### src/rtl/cb8_search.sv
// Codebook search engine: scans the external cb8 ROM one entry per clock and
// reports the index whose value is nearest the latched target, with its saturated error.
module cb8_search #(
    parameter int N       = 32,
    parameter int CB_SIZE = 8,
    parameter int ADDR_W  = 4
) (
    input  logic              clk,
    input  logic              rst_n,
    input  logic              start_cbsearch,
    input  logic [N-1:0]      target,
    output logic [ADDR_W-1:0] rom_addr,
    input  logic [N-1:0]      rom_data,
    output logic              busy,
    output logic [ADDR_W-1:0] best_index,
    output logic [N-1:0]      best_error,
    output logic              done_cbsearch
);

    typedef enum logic [1:0] {
        IDLE   = 2'd0,
        SEARCH = 2'd1,
        DONE   = 2'd2
    } state_t;

    localparam logic [N-1:0]      ERR_MAX   = {1'b0, {(N-1){1'b1}}};
    localparam logic [ADDR_W-1:0] LAST_ADDR = ADDR_W'(CB_SIZE - 1);

    state_t             state_reg, state_next;
    logic [N-1:0]       target_reg, target_next;
    logic [N-1:0]       min_err_reg, min_err_next;
    logic [N-1:0]       best_error_reg, best_error_next;
    logic [ADDR_W-1:0]  addr_reg, addr_next;
    logic [ADDR_W-1:0]  best_reg, best_next;
    logic [ADDR_W-1:0]  best_index_reg, best_index_next;
    logic               busy_reg, busy_next;
    logic               done_reg, done_next;

    // One extra bit keeps target - rom_data exact for any pair of signed N-bit values.
    logic [N:0]         diff;
    logic [N:0]         mag;
    logic [N-1:0]       err;
    logic               err_better;

    assign diff       = {target_reg[N-1], target_reg} - {rom_data[N-1], rom_data};
    assign mag        = diff[N] ? (~diff + 1'b1) : diff;
    assign err        = (mag > {1'b0, ERR_MAX}) ? ERR_MAX : mag[N-1:0];
    // Strict compare: on a tie the earlier (lower) index is kept.
    assign err_better = (err < min_err_reg);

    always_comb begin
        state_next      = state_reg;
        target_next     = target_reg;
        min_err_next    = min_err_reg;
        best_error_next = best_error_reg;
        addr_next       = addr_reg;
        best_next       = best_reg;
        best_index_next = best_index_reg;
        busy_next       = busy_reg;
        done_next       = 1'b0;

        case (state_reg)
            IDLE: begin
                if (start_cbsearch) begin
                    target_next  = target;
                    addr_next    = '0;
                    min_err_next = ERR_MAX;
                    best_next    = '0;
                    busy_next    = 1'b1;
                    state_next   = SEARCH;
                end
            end
            SEARCH: begin
                if (err_better) begin
                    min_err_next = err;
                    best_next    = addr_reg;
                end
                if (addr_reg == LAST_ADDR) begin
                    // Publish on the last compare so the result is valid alongside the done pulse.
                    best_index_next = err_better ? addr_reg : best_reg;
                    best_error_next = err_better ? err : min_err_reg;
                    done_next       = 1'b1;
                    state_next      = DONE;
                end else begin
                    addr_next = addr_reg + 1'b1;
                end
            end
            DONE: begin
                busy_next  = 1'b0;
                addr_next  = '0;
                state_next = IDLE;
            end
            default: begin
                state_next = IDLE;
            end
        endcase
    end

    always_ff @(posedge clk or negedge rst_n) begin
        if (!rst_n) begin
            state_reg      <= IDLE;
            target_reg     <= '0;
            min_err_reg    <= '0;
            best_error_reg <= '0;
            addr_reg       <= '0;
            best_reg       <= '0;
            best_index_reg <= '0;
            busy_reg       <= 1'b0;
            done_reg       <= 1'b0;
        end else begin
            state_reg      <= state_next;
            target_reg     <= target_next;
            min_err_reg    <= min_err_next;
            best_error_reg <= best_error_next;
            addr_reg       <= addr_next;
            best_reg       <= best_next;
            best_index_reg <= best_index_next;
            busy_reg       <= busy_next;
            done_reg       <= done_next;
        end
    end

    assign rom_addr      = addr_reg;
    assign busy          = busy_reg;
    assign best_index    = best_index_reg;
    assign best_error    = best_error_reg;
    assign done_cbsearch = done_reg;

endmodule

### config.mk
export PLATFORM = asap7
export DESIGN_NAME = cb8_search
export DESIGN_NICKNAME = d
export VERILOG_FILES = /design/src/rtl/cb8_search.sv
export SDC_FILE = /design/constraint.sdc
export NUM_CORES = 1
export LEC_CHECK = 0
export ABC_AREA = 1
export BUFFER_PORTS_ARGS = -buffer_cell BUFx4_ASAP7_75t_R
export CAP_MARGIN = 40
export CORE_UTILIZATION = 45
export CORNER = BC
export CTS_CLUSTER_DIAMETER = 20
export CTS_CLUSTER_SIZE = 12
export DETAILED_ROUTE_END_ITERATION = 16
export HOLD_SLACK_MARGIN = 12.0
export MAX_ROUTING_LAYER = M5
export SLEW_MARGIN = 20
export SYNTH_ARGS = -nofsm -noshare
export SYNTH_HDL_FRONTEND = slang
export SYNTH_SLANG_ARGS = --single-unit
### constraint.sdc
# times in ps, capacitances in fF
create_clock -name clk -period 630 [get_ports clk]
set_clock_uncertainty 15 [all_clocks]
set_input_delay 31.5 -clock clk [delete_from_list [all_inputs] [get_ports clk]]
set_output_delay 31.5 -clock clk [all_outputs]
set_load 2 [all_outputs]
Word level (Yosys, flattened, before mapping). Cells that the tools add are included.

Equal/unequal tests: 6. Magnitude comparators: 2. Reductions and logical operators: 10. Add/subtract/negate cells: 3. Shifts and indexed selects: 0. Muxes and demuxes: 17. Divide/modulo/power cells: 0. $mul: 0. Bitwise operators: 1.

Operators with widths (number): 32-bit two-way mux (3); 32-bit one-hot mux with 2 select lines (1); 33-bit by 1-bit adder with 33-bit output (second input constant) (1); 33-bit by 31-bit greater-than comparator with 1-bit output (second input constant) (1); 33-bit two-way mux (1); 33-bit inverter (1); 32-bit by 32-bit subtractor with 33-bit output (1); 32-bit less-than comparator (1); 4-bit two-way mux (3); 4-bit one-hot mux with 3 select lines (1); 2-bit AND reduction (5); 4-bit one-hot mux with 2 select lines (1); 2-bit inequality test (second input constant) (3); 4-bit by 1-bit adder with 4-bit output (second input constant) (1); 4-bit by 3-bit equality test with 1-bit output (second input constant) (1); 2-bit two-way mux (2); 2-bit one-hot mux with 2 select lines (1); 2-bit nonzero test (2); 1-bit two-way mux (3); 3-bit AND reduction (1); 3-bit nonzero test (1); 2-bit by 1-bit equality test with 1-bit output (second input constant) (1); 2-bit equality test (second input constant) (1); 2-bit zero test (1); 1-bit one-hot mux with 2 select lines (1).

Register bits: 112. Memories kept: 0. RAM bits: 0. Bits of input ports: 67. Bits in read-only memories: 0. Latch bits: 0.

Logic depth before layout (Yosys ltp). Gate-level depths: netlist (run 1).

Depth in word-level cells: 9. Gate-level depth with buffers: 31. Depth with buffers taken out: 28.

Worst setup path after synthesis (run 1). Ideal clock, no wire load.

Path kind: register to register. Start point: reg target_reg[1]. End point: reg min_err_reg[12]. Setup slack: 66.8 ps. Library setup time: 15.2 ps. Data arrival time: 533.0 ps. Cell stages (with the launch flop): 26. Cell sequence: DFFASRHQNx1 -> BUFx3 -> NAND2x1 -> NAND2x1 -> AOI21x1 -> NAND2x2 -> AOI21x1 -> OAI21x1 -> OAI21x1 -> AND3x1 -> NOR2x1 -> FAx1 -> INVx1 -> NAND3x2 -> NAND2x2 -> BUFx12f -> OAI21x1 -> XOR2x2 -> NAND3x2 -> NOR2x2 -> NAND2x2 -> NAND2x2 -> BUFx3 -> OAI21x1 -> NAND2x2 -> AOI21x1.

Word-level cells in the longest chain between the ends: 9.

Ends and longest elaborated chain: start: declaration (RTL line 30) `logic [N-1:0] target_reg, target_next;`; start signal: assignment (RTL line 112) `target_reg <= target_next;`; 32-bit by 32-bit subtractor with 33-bit output * (RTL line 45) `assign diff = {target_reg[N-1], target_reg} - {rom_data[N-1], rom_data};`; 33-bit inverter (RTL line 46) `assign mag = diff[N] ? (~diff + 1'b1) : diff;`; 33-bit by 1-bit adder with 33-bit output (RTL line 46); 33-bit two-way mux * (RTL line 46); 33-bit by 31-bit greater-than comparator with 1-bit output (RTL line 47) `assign err = (mag > {1'b0, ERR_MAX}) ? ERR_MAX : mag[N-1:0];`; 32-bit two-way mux * (RTL line 47); 32-bit less-than comparator (RTL line 49) `assign err_better = (err < min_err_reg);`; 32-bit two-way mux * (RTL line 74) `if (err_better) begin`; 32-bit one-hot mux with 2 select lines * (RTL line 62) `case (state_reg)`; end signal: assignment (RTL line 113) `min_err_reg <= min_err_next;`; end: declaration (RTL line 31) `logic [N-1:0] min_err_reg, min_err_next;`.

Mark *: on every way between the ends. The rest lies on a longest branch, timed or not. A chain may end at the register's enable or synchronous reset.

Worst setup path in the final report (run 1).
Start point: reg target_reg[6]. End point: reg min_err_reg[10].

Same word-level chain as after synthesis.

==> results.md, run 1 <==
- Mapped Area: 172.8 sq um
- Largest net degree at the start of global routing: 58
- DR WL M3: 1853 um
- DRT iter0 DRCs: 151
- IO Count: 109
- Yosys warning count: 1
- Number of global-route vias before repair: 11757
- H-tree depth: 3
- Sequential share of the synthesized area: 24.13%
- First-pass GRT wire length: 5799 um
- Final period utilization: 96.78%
- CTS tree: built
- Final ANT Viol Nets: 0
- Clk Latency, worst-skew pair: 55 ps
- Status: finished, final reports clean
- Synth cell types: 35
- Hold crit path type: in -> async
- CTS clock-pin slew for the worst setup and hold paths: 27 ps
- Post-DR vias/cell: 6.386
- Wl on M2: 1475 um
- Leading area contributor after synthesis: DFFASRHQNx1
- FP Rows: 72
- Clock Sink Count: 110
- R2R cell count: 25
- Core Util, Final: 53.66%
- RSZ-0062 raised after global routing: no
- P&R area growth vs syn: 17.98%
- Critical path peak fanout: 35
- Post-synthesis cell count: 1398
- WL per Instance: 1.892 um
- Setup-failing EPs final: 0
- Slew headroom: 59.67%
- # diodes: 0
- Die Y: 21.60 um
- Die area: 466.4 sq um
- Sum Neg Setup Slack: 0 ps
- Critical Path End Type: register
- First-pass iteration count of the detailed router: 4
- Max layer used: M5
- R2r setup slk: 20 ps
- Worst hold margin: 17.48 ps
- Worst path max stage delay: 60 ps
- R2R Path End: min_err_reg[10]$_DFFE_PN0P_
- # port buffers: 107
- Die width: 21.60 um
- Core area: 380.0 sq um
- Crit path max-delay cell type: DFFASRHQNx1
- Share of the synthesized area in the top cell type: 24.13%
- Slew Limit Fails: 0
- Worst Setup Path Type: reg -> reg
- Syn Area/Cell: 0.1236 sq um
- Routability cong.: 0.6043
- Max frequency: 1.640 GHz
- Inserted Clock Buffers: 9
- Total track usage: 12.65%
- Worst EP required: 657 ps
- RR Startpoint: target_reg[6]$_DFFE_PN0P_
- Vias: 12089
- Max FFs per register: 32
- Detailed Place HPWL: 2889 um
- Root buf cell: BUFx4
- Residual DRC count: 0
- Top cells by area, synth: DFFASRHQNx1, NOR2x1, OAI21x1, NAND2x1, AOI21x1
- Clock Path Buffers: 2
- Worst-margin pin slew: 129.0 ps
- CP delay by family, top: simple AND/OR/NAND/NOR gates
- Critical path data arrival time: 636 ps
- Setup crit start kind: register
- Number of max-cap violations: 0
- Final min period: 609.7 ps
- Ratio of cells with drive above 1 in the final layout: 31.33%
- Initial Util: 45.48%
- Final hold vios: 0
- M4 Wirelength: 188 um
- Final wirelength: 3581 um
- Buf/Inv on CP: 3
- Yosys reg bits: 110
- Nets: 1814
- Gr ovfl total: 0
cell type report:
type	count	area, sq um
fillers	2149	176.1
multi-input cells	1046	117.1
flip-flops and latches	110	41.70
repair buffers	285	26.04
inverters	182	8.106
tie cells	111	4.855
well taps	144	4.199
clock inverters	6	1.006
clock buffers	9	0.9185
kinds of logic after synthesis:
| kind of cell | count (synthesis) | synth area share (%) |
|---|---|---|
| AND/OR/NAND/NOR | 554 | 32.66 |
| buffers and inverters | 240 | 8.166 |
| AO/OA/AOI/OAI | 371 | 23.75 |
| adder cells (fa/ha/maj) | 4 | 0.3881 |
| XOR/XNOR | 117 | 10.86 |
| flip-flops | 110 | 24.13 |
| other | 2 | 0.05062 |
metal layers:
layer | up-vias | track usage, %
M7 | - | -
M6 | 0 | -
M5 | 0 | 1.911
M4 | 64 | 2.065
M3 | 352 | 20.82
M2 | 6684 | 22.21
M1 | 4989 | -
cell usage in the layout, fill, tap and decap left out, drive strengths merged:
cell	count
AO32	1
AOI21	128
AO221	1
OR2	6
TIEHI	110
BUF	294
NAND3	61
MAJ	2
NAND2	213
TIELO	1
AND2	41
XNOR2	30
AOI22	2
CKINVDC	2
OAI22	3
INV	186
OR4	1
XOR2	87
NOR2	217
AND3	8
NOR3	7
FA	2
OA21	23
DFFASRHQN	110
OAI21	142
AO21	71
metrics by stage:
stage,instances,setup WS (ps),area (sq um)
after floorplan,1507,66.84,177.6
after global placement,1714,11.21,188.1
after detailed placement,1719,8.874,189.2
after CTS,1867,5.334,200.8
after global routing,1893,1.914,203.9
final,1893,20.27,203.9
worst max-delay path by stage:
stage | from | endpoint | slack (ps) | depth (start not counted)
finish | target_reg[6]$_DFFE_PN0P_ | min_err_reg[10]$_DFFE_PN0P_ | 20 | 25
global route | target_reg[6]$_DFFE_PN0P_ | min_err_reg[9]$_DFFE_PN0P_ | 2 | 25
CTS | target_reg[1]$_DFFE_PN0P_ | min_err_reg[10]$_DFFE_PN0P_ | 5 | 24
detailed placement | target_reg[1]$_DFFE_PN0P_ | min_err_reg[4]$_DFFE_PN0P_ | 9 | 24
global placement | target_reg[1]$_DFFE_PN0P_ | best_error[4]$_DFFE_PN0P_ | 11 | 24
floorplan | target_reg[1]$_DFFE_PN0P_ | min_err_reg[12]$_DFFE_PN0P_ | 67 | 25
worst reg2reg max path: cells and delay by family, from the launching register on:
family	cells	stage delay (ps)
xor+xnor	2	72
flops	1	60
simple gates	11	207
fa+ha+maj	1	27
compound gates	8	138
buf+inv	3	78
what timing repair did:
item | in CTS | in global routing
setup endpoints to repair | 0 | 70
gates resized for setup | 0 | 3
endpoints found under the hold margin | 90 | 19
hold buffers | 133 | 1
setup buffers | 0 | 23
synth_stat cells (all sizes together):
cell type and n:
NOR2 217, NAND2 213, INV 182, OAI21 142, AOI21 128, DFFASRHQN 110, XOR2 87, AO21 71
NAND3 61, BUF 58, AND2 41, XNOR2 30, OA21 23, AND3 8, NOR3 7, OR2 6
OAI22 3, AOI22 2, FA 2, MAJ 2, AO221 1, AO32 1, OR4 1, TIEHI 1
TIELO 1
Power of run 1 is not shown: default switching activity piles up to over one toggle a cycle in this logic, so the estimate is an artifact.
==> run 2: changes to the inputs <==
--- a/config.mk
+++ b/config.mk
@@ -5,7 +5,6 @@
 export SDC_FILE = /design/constraint.sdc
 export NUM_CORES = 1
 export LEC_CHECK = 0
-export ABC_AREA = 1
 export BUFFER_PORTS_ARGS = -buffer_cell BUFx4_ASAP7_75t_R
 export CAP_MARGIN = 40
 export CORE_UTILIZATION = 45
==> run 2 against run 1 <==
Net effect:
- synthesized area down 8.2%
- core utilization grew 1.0 points
- hold slack worse by 1.1 ps
- clock-buffer cell count did not move
- critical path type unchanged
- setup slack lost 7.0 ps
- non-clock buffer count rose by 37
- register-to-register slack got worse by 7 ps
==> results.md, run 2 <==
- Status: finished, final reports clean (unchanged)
- Yosys reg bits: 110 (unchanged)
- Slew headroom: 54.27% (was 59.67%)
- Max FFs per register: 32 (unchanged)
- Critical-path cell list: XOR2x2 > OA211x2 > NOR2x1 > AND3x1 > AO211x2 > AO21x1 > AND2x2 > MAJx2 > FAx1 > BUFx3 > AND2x2 > AND3x1 > AND5x1 > AOI221x1 > NAND2x1 > XNOR2x2 > AO32x1 > AO31x2 > AO31x2 > AO221x2 > BUFx10 > NAND3x1 > OA211x2
- Final min period: 616.7 ps (was 609.7 ps)
- Residual DRC count: 0 (unchanged)
- Initial Util: 45.45% (was 45.48%)
- Top cells by area, synth: DFFASRHQNx1, XNOR2x2, AO21x1, XOR2x2, NOR2x1 (was DFFASRHQNx1, NOR2x1, OAI21x1, NAND2x1, AOI21x1)
- Crit path max-delay cell type: DFFASRHQNx1 (unchanged)
- WL per Instance: 2.063 um (was 1.892 um)
- Synth cell types: 50 (was 35)
- Synth top cells by count: DFFASRHQNx1, INVx1, AO21x1 (was NOR2x1, NAND2x1, INVx1)
- # diodes: 0 (unchanged)
- Critical path peak fanout: 25 (was 35)
- Setup crit start kind: register (unchanged)
- Most common cell after layout, fill and taps aside: BUFx2 (was NOR2x1)
- Commonest cells after routing, fill and taps aside: BUFx2, BUFx4, DFFASRHQNx1, TIEHIx1, INVx1 (was NOR2x1, NAND2x1, INVx1)
- Ratio of cells with drive above 1 in the final layout: 43.89% (was 31.33%)
- IO Count: 109 (unchanged)
- Sequential share of the synthesized area: 26.28% (was 24.13%)
- Clock Sink Count: 110 (unchanged)
- Final hold vios: 0 (unchanged)
- Die area: 431.6 sq um (was 466.4 sq um)
- Top FF cell, synth: DFFASRHQNx1 (unchanged)
- Routability cong.: 0.6360 (was 0.6043)
- Gr ovfl total: 0 (unchanged)
- Inserted Clock Buffers: 9 (unchanged)
- P&R area growth vs syn: 20.37% (was 17.98%)
- # port buffers: 107 (unchanged)
- Root buf cell: BUFx4 (unchanged)
- Number of global-route vias before repair: 11175 (was 11757)
- RSZ-0062 raised after global routing: yes (was no)
- Slew Limit Fails: 0 (unchanged)
- Worst Setup Path Type: reg -> reg (unchanged)
- First-pass GRT wire length: 5522 um (was 5799 um)
- Die width: 20.78 um (was 21.60 um)
- Post-synthesis cell count: 1166 (was 1398)
- Clk Latency, worst-skew pair: 56 ps (was 55 ps)
- Hold crit path type: in -> reg (was in -> async)
- Simple-gate portion of the synthesized area: 26.96% (was 32.66%)
- Share of the synthesized area in the top cell type: 26.28% (was 24.13%)
- Largest net degree at the start of global routing: 58 (unchanged)
- Worst EP required: 656 ps (was 657 ps)
- Core area: 349.1 sq um (was 380.0 sq um)
- Syn Area/Cell: 0.1361 sq um (was 0.1236 sq um)
- Yosys warning count: 1 (unchanged)
- Max frequency: 1.622 GHz (was 1.640 GHz)
- Compound-Gate Fraction of Synth Area: 26.69% (was 23.75%)
- XOR/XNOR Fraction of Synth Area: 10.84% (was 10.86%)
- H-tree depth: 3 (unchanged)
- Worst-margin pin slew: 146.3 ps (was 129.0 ps)
- Total track usage: 12.69% (was 12.65%)
- Final wirelength: 3458 um (was 3581 um)
- Setup-failing EPs final: 0 (unchanged)
- Post-DR vias/cell: 7.272 (was 6.386)
- Worst path max stage delay: 52 ps (was 60 ps)
- CP delay by family, top: compound AO/OA/AOI/OAI gates (was simple AND/OR/NAND/NOR gates)
- Core Util, Final: 54.70% (was 53.66%)
- Mapped Area: 158.6 sq um (was 172.8 sq um)
- Critical path data arrival time: 642 ps (was 636 ps)
- Number of max-cap violations: 0 (unchanged)
- First-pass iteration count of the detailed router: 4 (unchanged)
- Nets: 1603 (was 1814)
- Leading area contributor after synthesis: DFFASRHQNx1 (unchanged)
- Detailed Place HPWL: 2691 um (was 2889 um)
- Post-synthesis async set-or-reset flop share: 100.0% (unchanged)
- Buf/Inv on CP: 2 (was 3)
- Final period utilization: 97.89% (was 96.78%)
- Final ANT Viol Nets: 0 (unchanged)
- CTS clock-pin slew for the worst setup and hold paths: 25 ps (was 27 ps)
- Post-synthesis adder-cell area fraction: 2.242% (was 0.3881%)
- CTS tree: built (unchanged)
- Critical Path End Type: register (unchanged)
- Most common cell in the synthesized netlist: DFFASRHQNx1 (was NOR2x1)
- Sum Neg Setup Slack: 0 ps (unchanged)
- Clock Path Buffers: 2 (unchanged)
- Largest family of logic cells by synthesized area: simple AND/OR/NAND/NOR gates (unchanged)
- Vias: 12188 (was 12089)
- FP Rows: 69 (was 72)
- DRT iter0 DRCs: 259 (was 151)
- Die Y: 20.78 um (was 21.60 um)
run 2: changes by cell type in the layout (fill, tap and decap cells not counted), moves of 37 or more:
cell and change:
BUFx3 +39, AND4x1 +37, OAI21x1 -124, AND3x1 +41, AOI21x1 -110, INVx1 -88
XOR2x2 -43, NAND2x1 -111, NOR2x1 -136, OR3x1 +38
run 2: area by class of cell:
cell class              count  area [sq um]
clock buffers               9        0.9185
repair buffers            322         28.64
fillers                  1932         158.1
clock inverters             6         1.050
well taps                 138         4.024
tie cells                 111         4.855
inverters                  87         3.835
flip-flops and latches    110         41.70
multi-input cells         893         105.9
run 2: tightest hold or removal path, cell delays in order:
cell and delay (ps):
BUFx2 10, BUFx4 18, OA21x2 15, AOI21x1 8, OA21x2 17
run 2: per-layer routing:
metal / global-route usage, % / wire (um) / vias up
M7: - / 0 / -
M6: - / 0 / 0
M5: 2.332 / 81 / 0
M4: 1.795 / 206 / 74
M3: 19.83 / 1710 / 497
M2: 23.39 / 1459 / 6782
M1: - / - / 4835
run 2: timing repair:
| action | in CTS | in global routing |
|---|---|---|
| setup buffers | 0 | 6 |
| endpoints found under the setup margin | 0 | 41 |
| endpoints found under the hold margin | 115 | 0 |
| gates resized for setup | 0 | 3 |
| hold buffers | 137 | 0 |
run 2: cell families after synthesis:
kind of cell,count (synthesis)
AOI/OAI and AO/OA,328
other,2
buffers and inverters,161
adders and majority gates,26
DFF,110
and+or+nand+nor,432
xor gates and xnor gates,107
run 2: stage by stage:
| stage | cells | instance area, sq um | setup WS [ps] | hold WS, ps |
|---|---|---|---|---|
| 2_1_floorplan | 1275 | 163.4 | 2.419 | -0.4035 |
| 3_3_place_gp | 1516 | 177.7 | 20.85 | 23.51 |
| 3_5_place_dp | 1517 | 178.0 | 17.20 | 23.45 |
| 4_1_cts | 1669 | 190.0 | 11.52 | 12.69 |
| 5_1_grt | 1676 | 191.0 | -0.9308 | 13.83 |
| 6_report | 1676 | 191.0 | 13.30 | 16.42 |
run 2: path summary, 6_finish.rpt:
check / start / to / slack (ps) / depth (start not counted)
max: target_reg[15]$_DFFE_PN0P_ / best_error[28]$_DFFE_PN0P_ / 13 / 23
min: start_cbsearch / rom_addr[0]$_DFFE_PN0P_ / 16 / 5
max reg2reg: target_reg[15]$_DFFE_PN0P_ / best_error[28]$_DFFE_PN0P_ / 13 / 23
min reg2reg: best_error[13]$_DFFE_PN0P_ / best_error[13]$_DFFE_PN0P_ / 24 / 1
max in group asynchronous: rst_n / best_reg[1]$_DFFE_PN0P_ / 508 / 6
min in group asynchronous: rst_n / target_reg[30]$_DFFE_PN0P_ / 18 / 5
Power of run 2 is left out for the same reason.
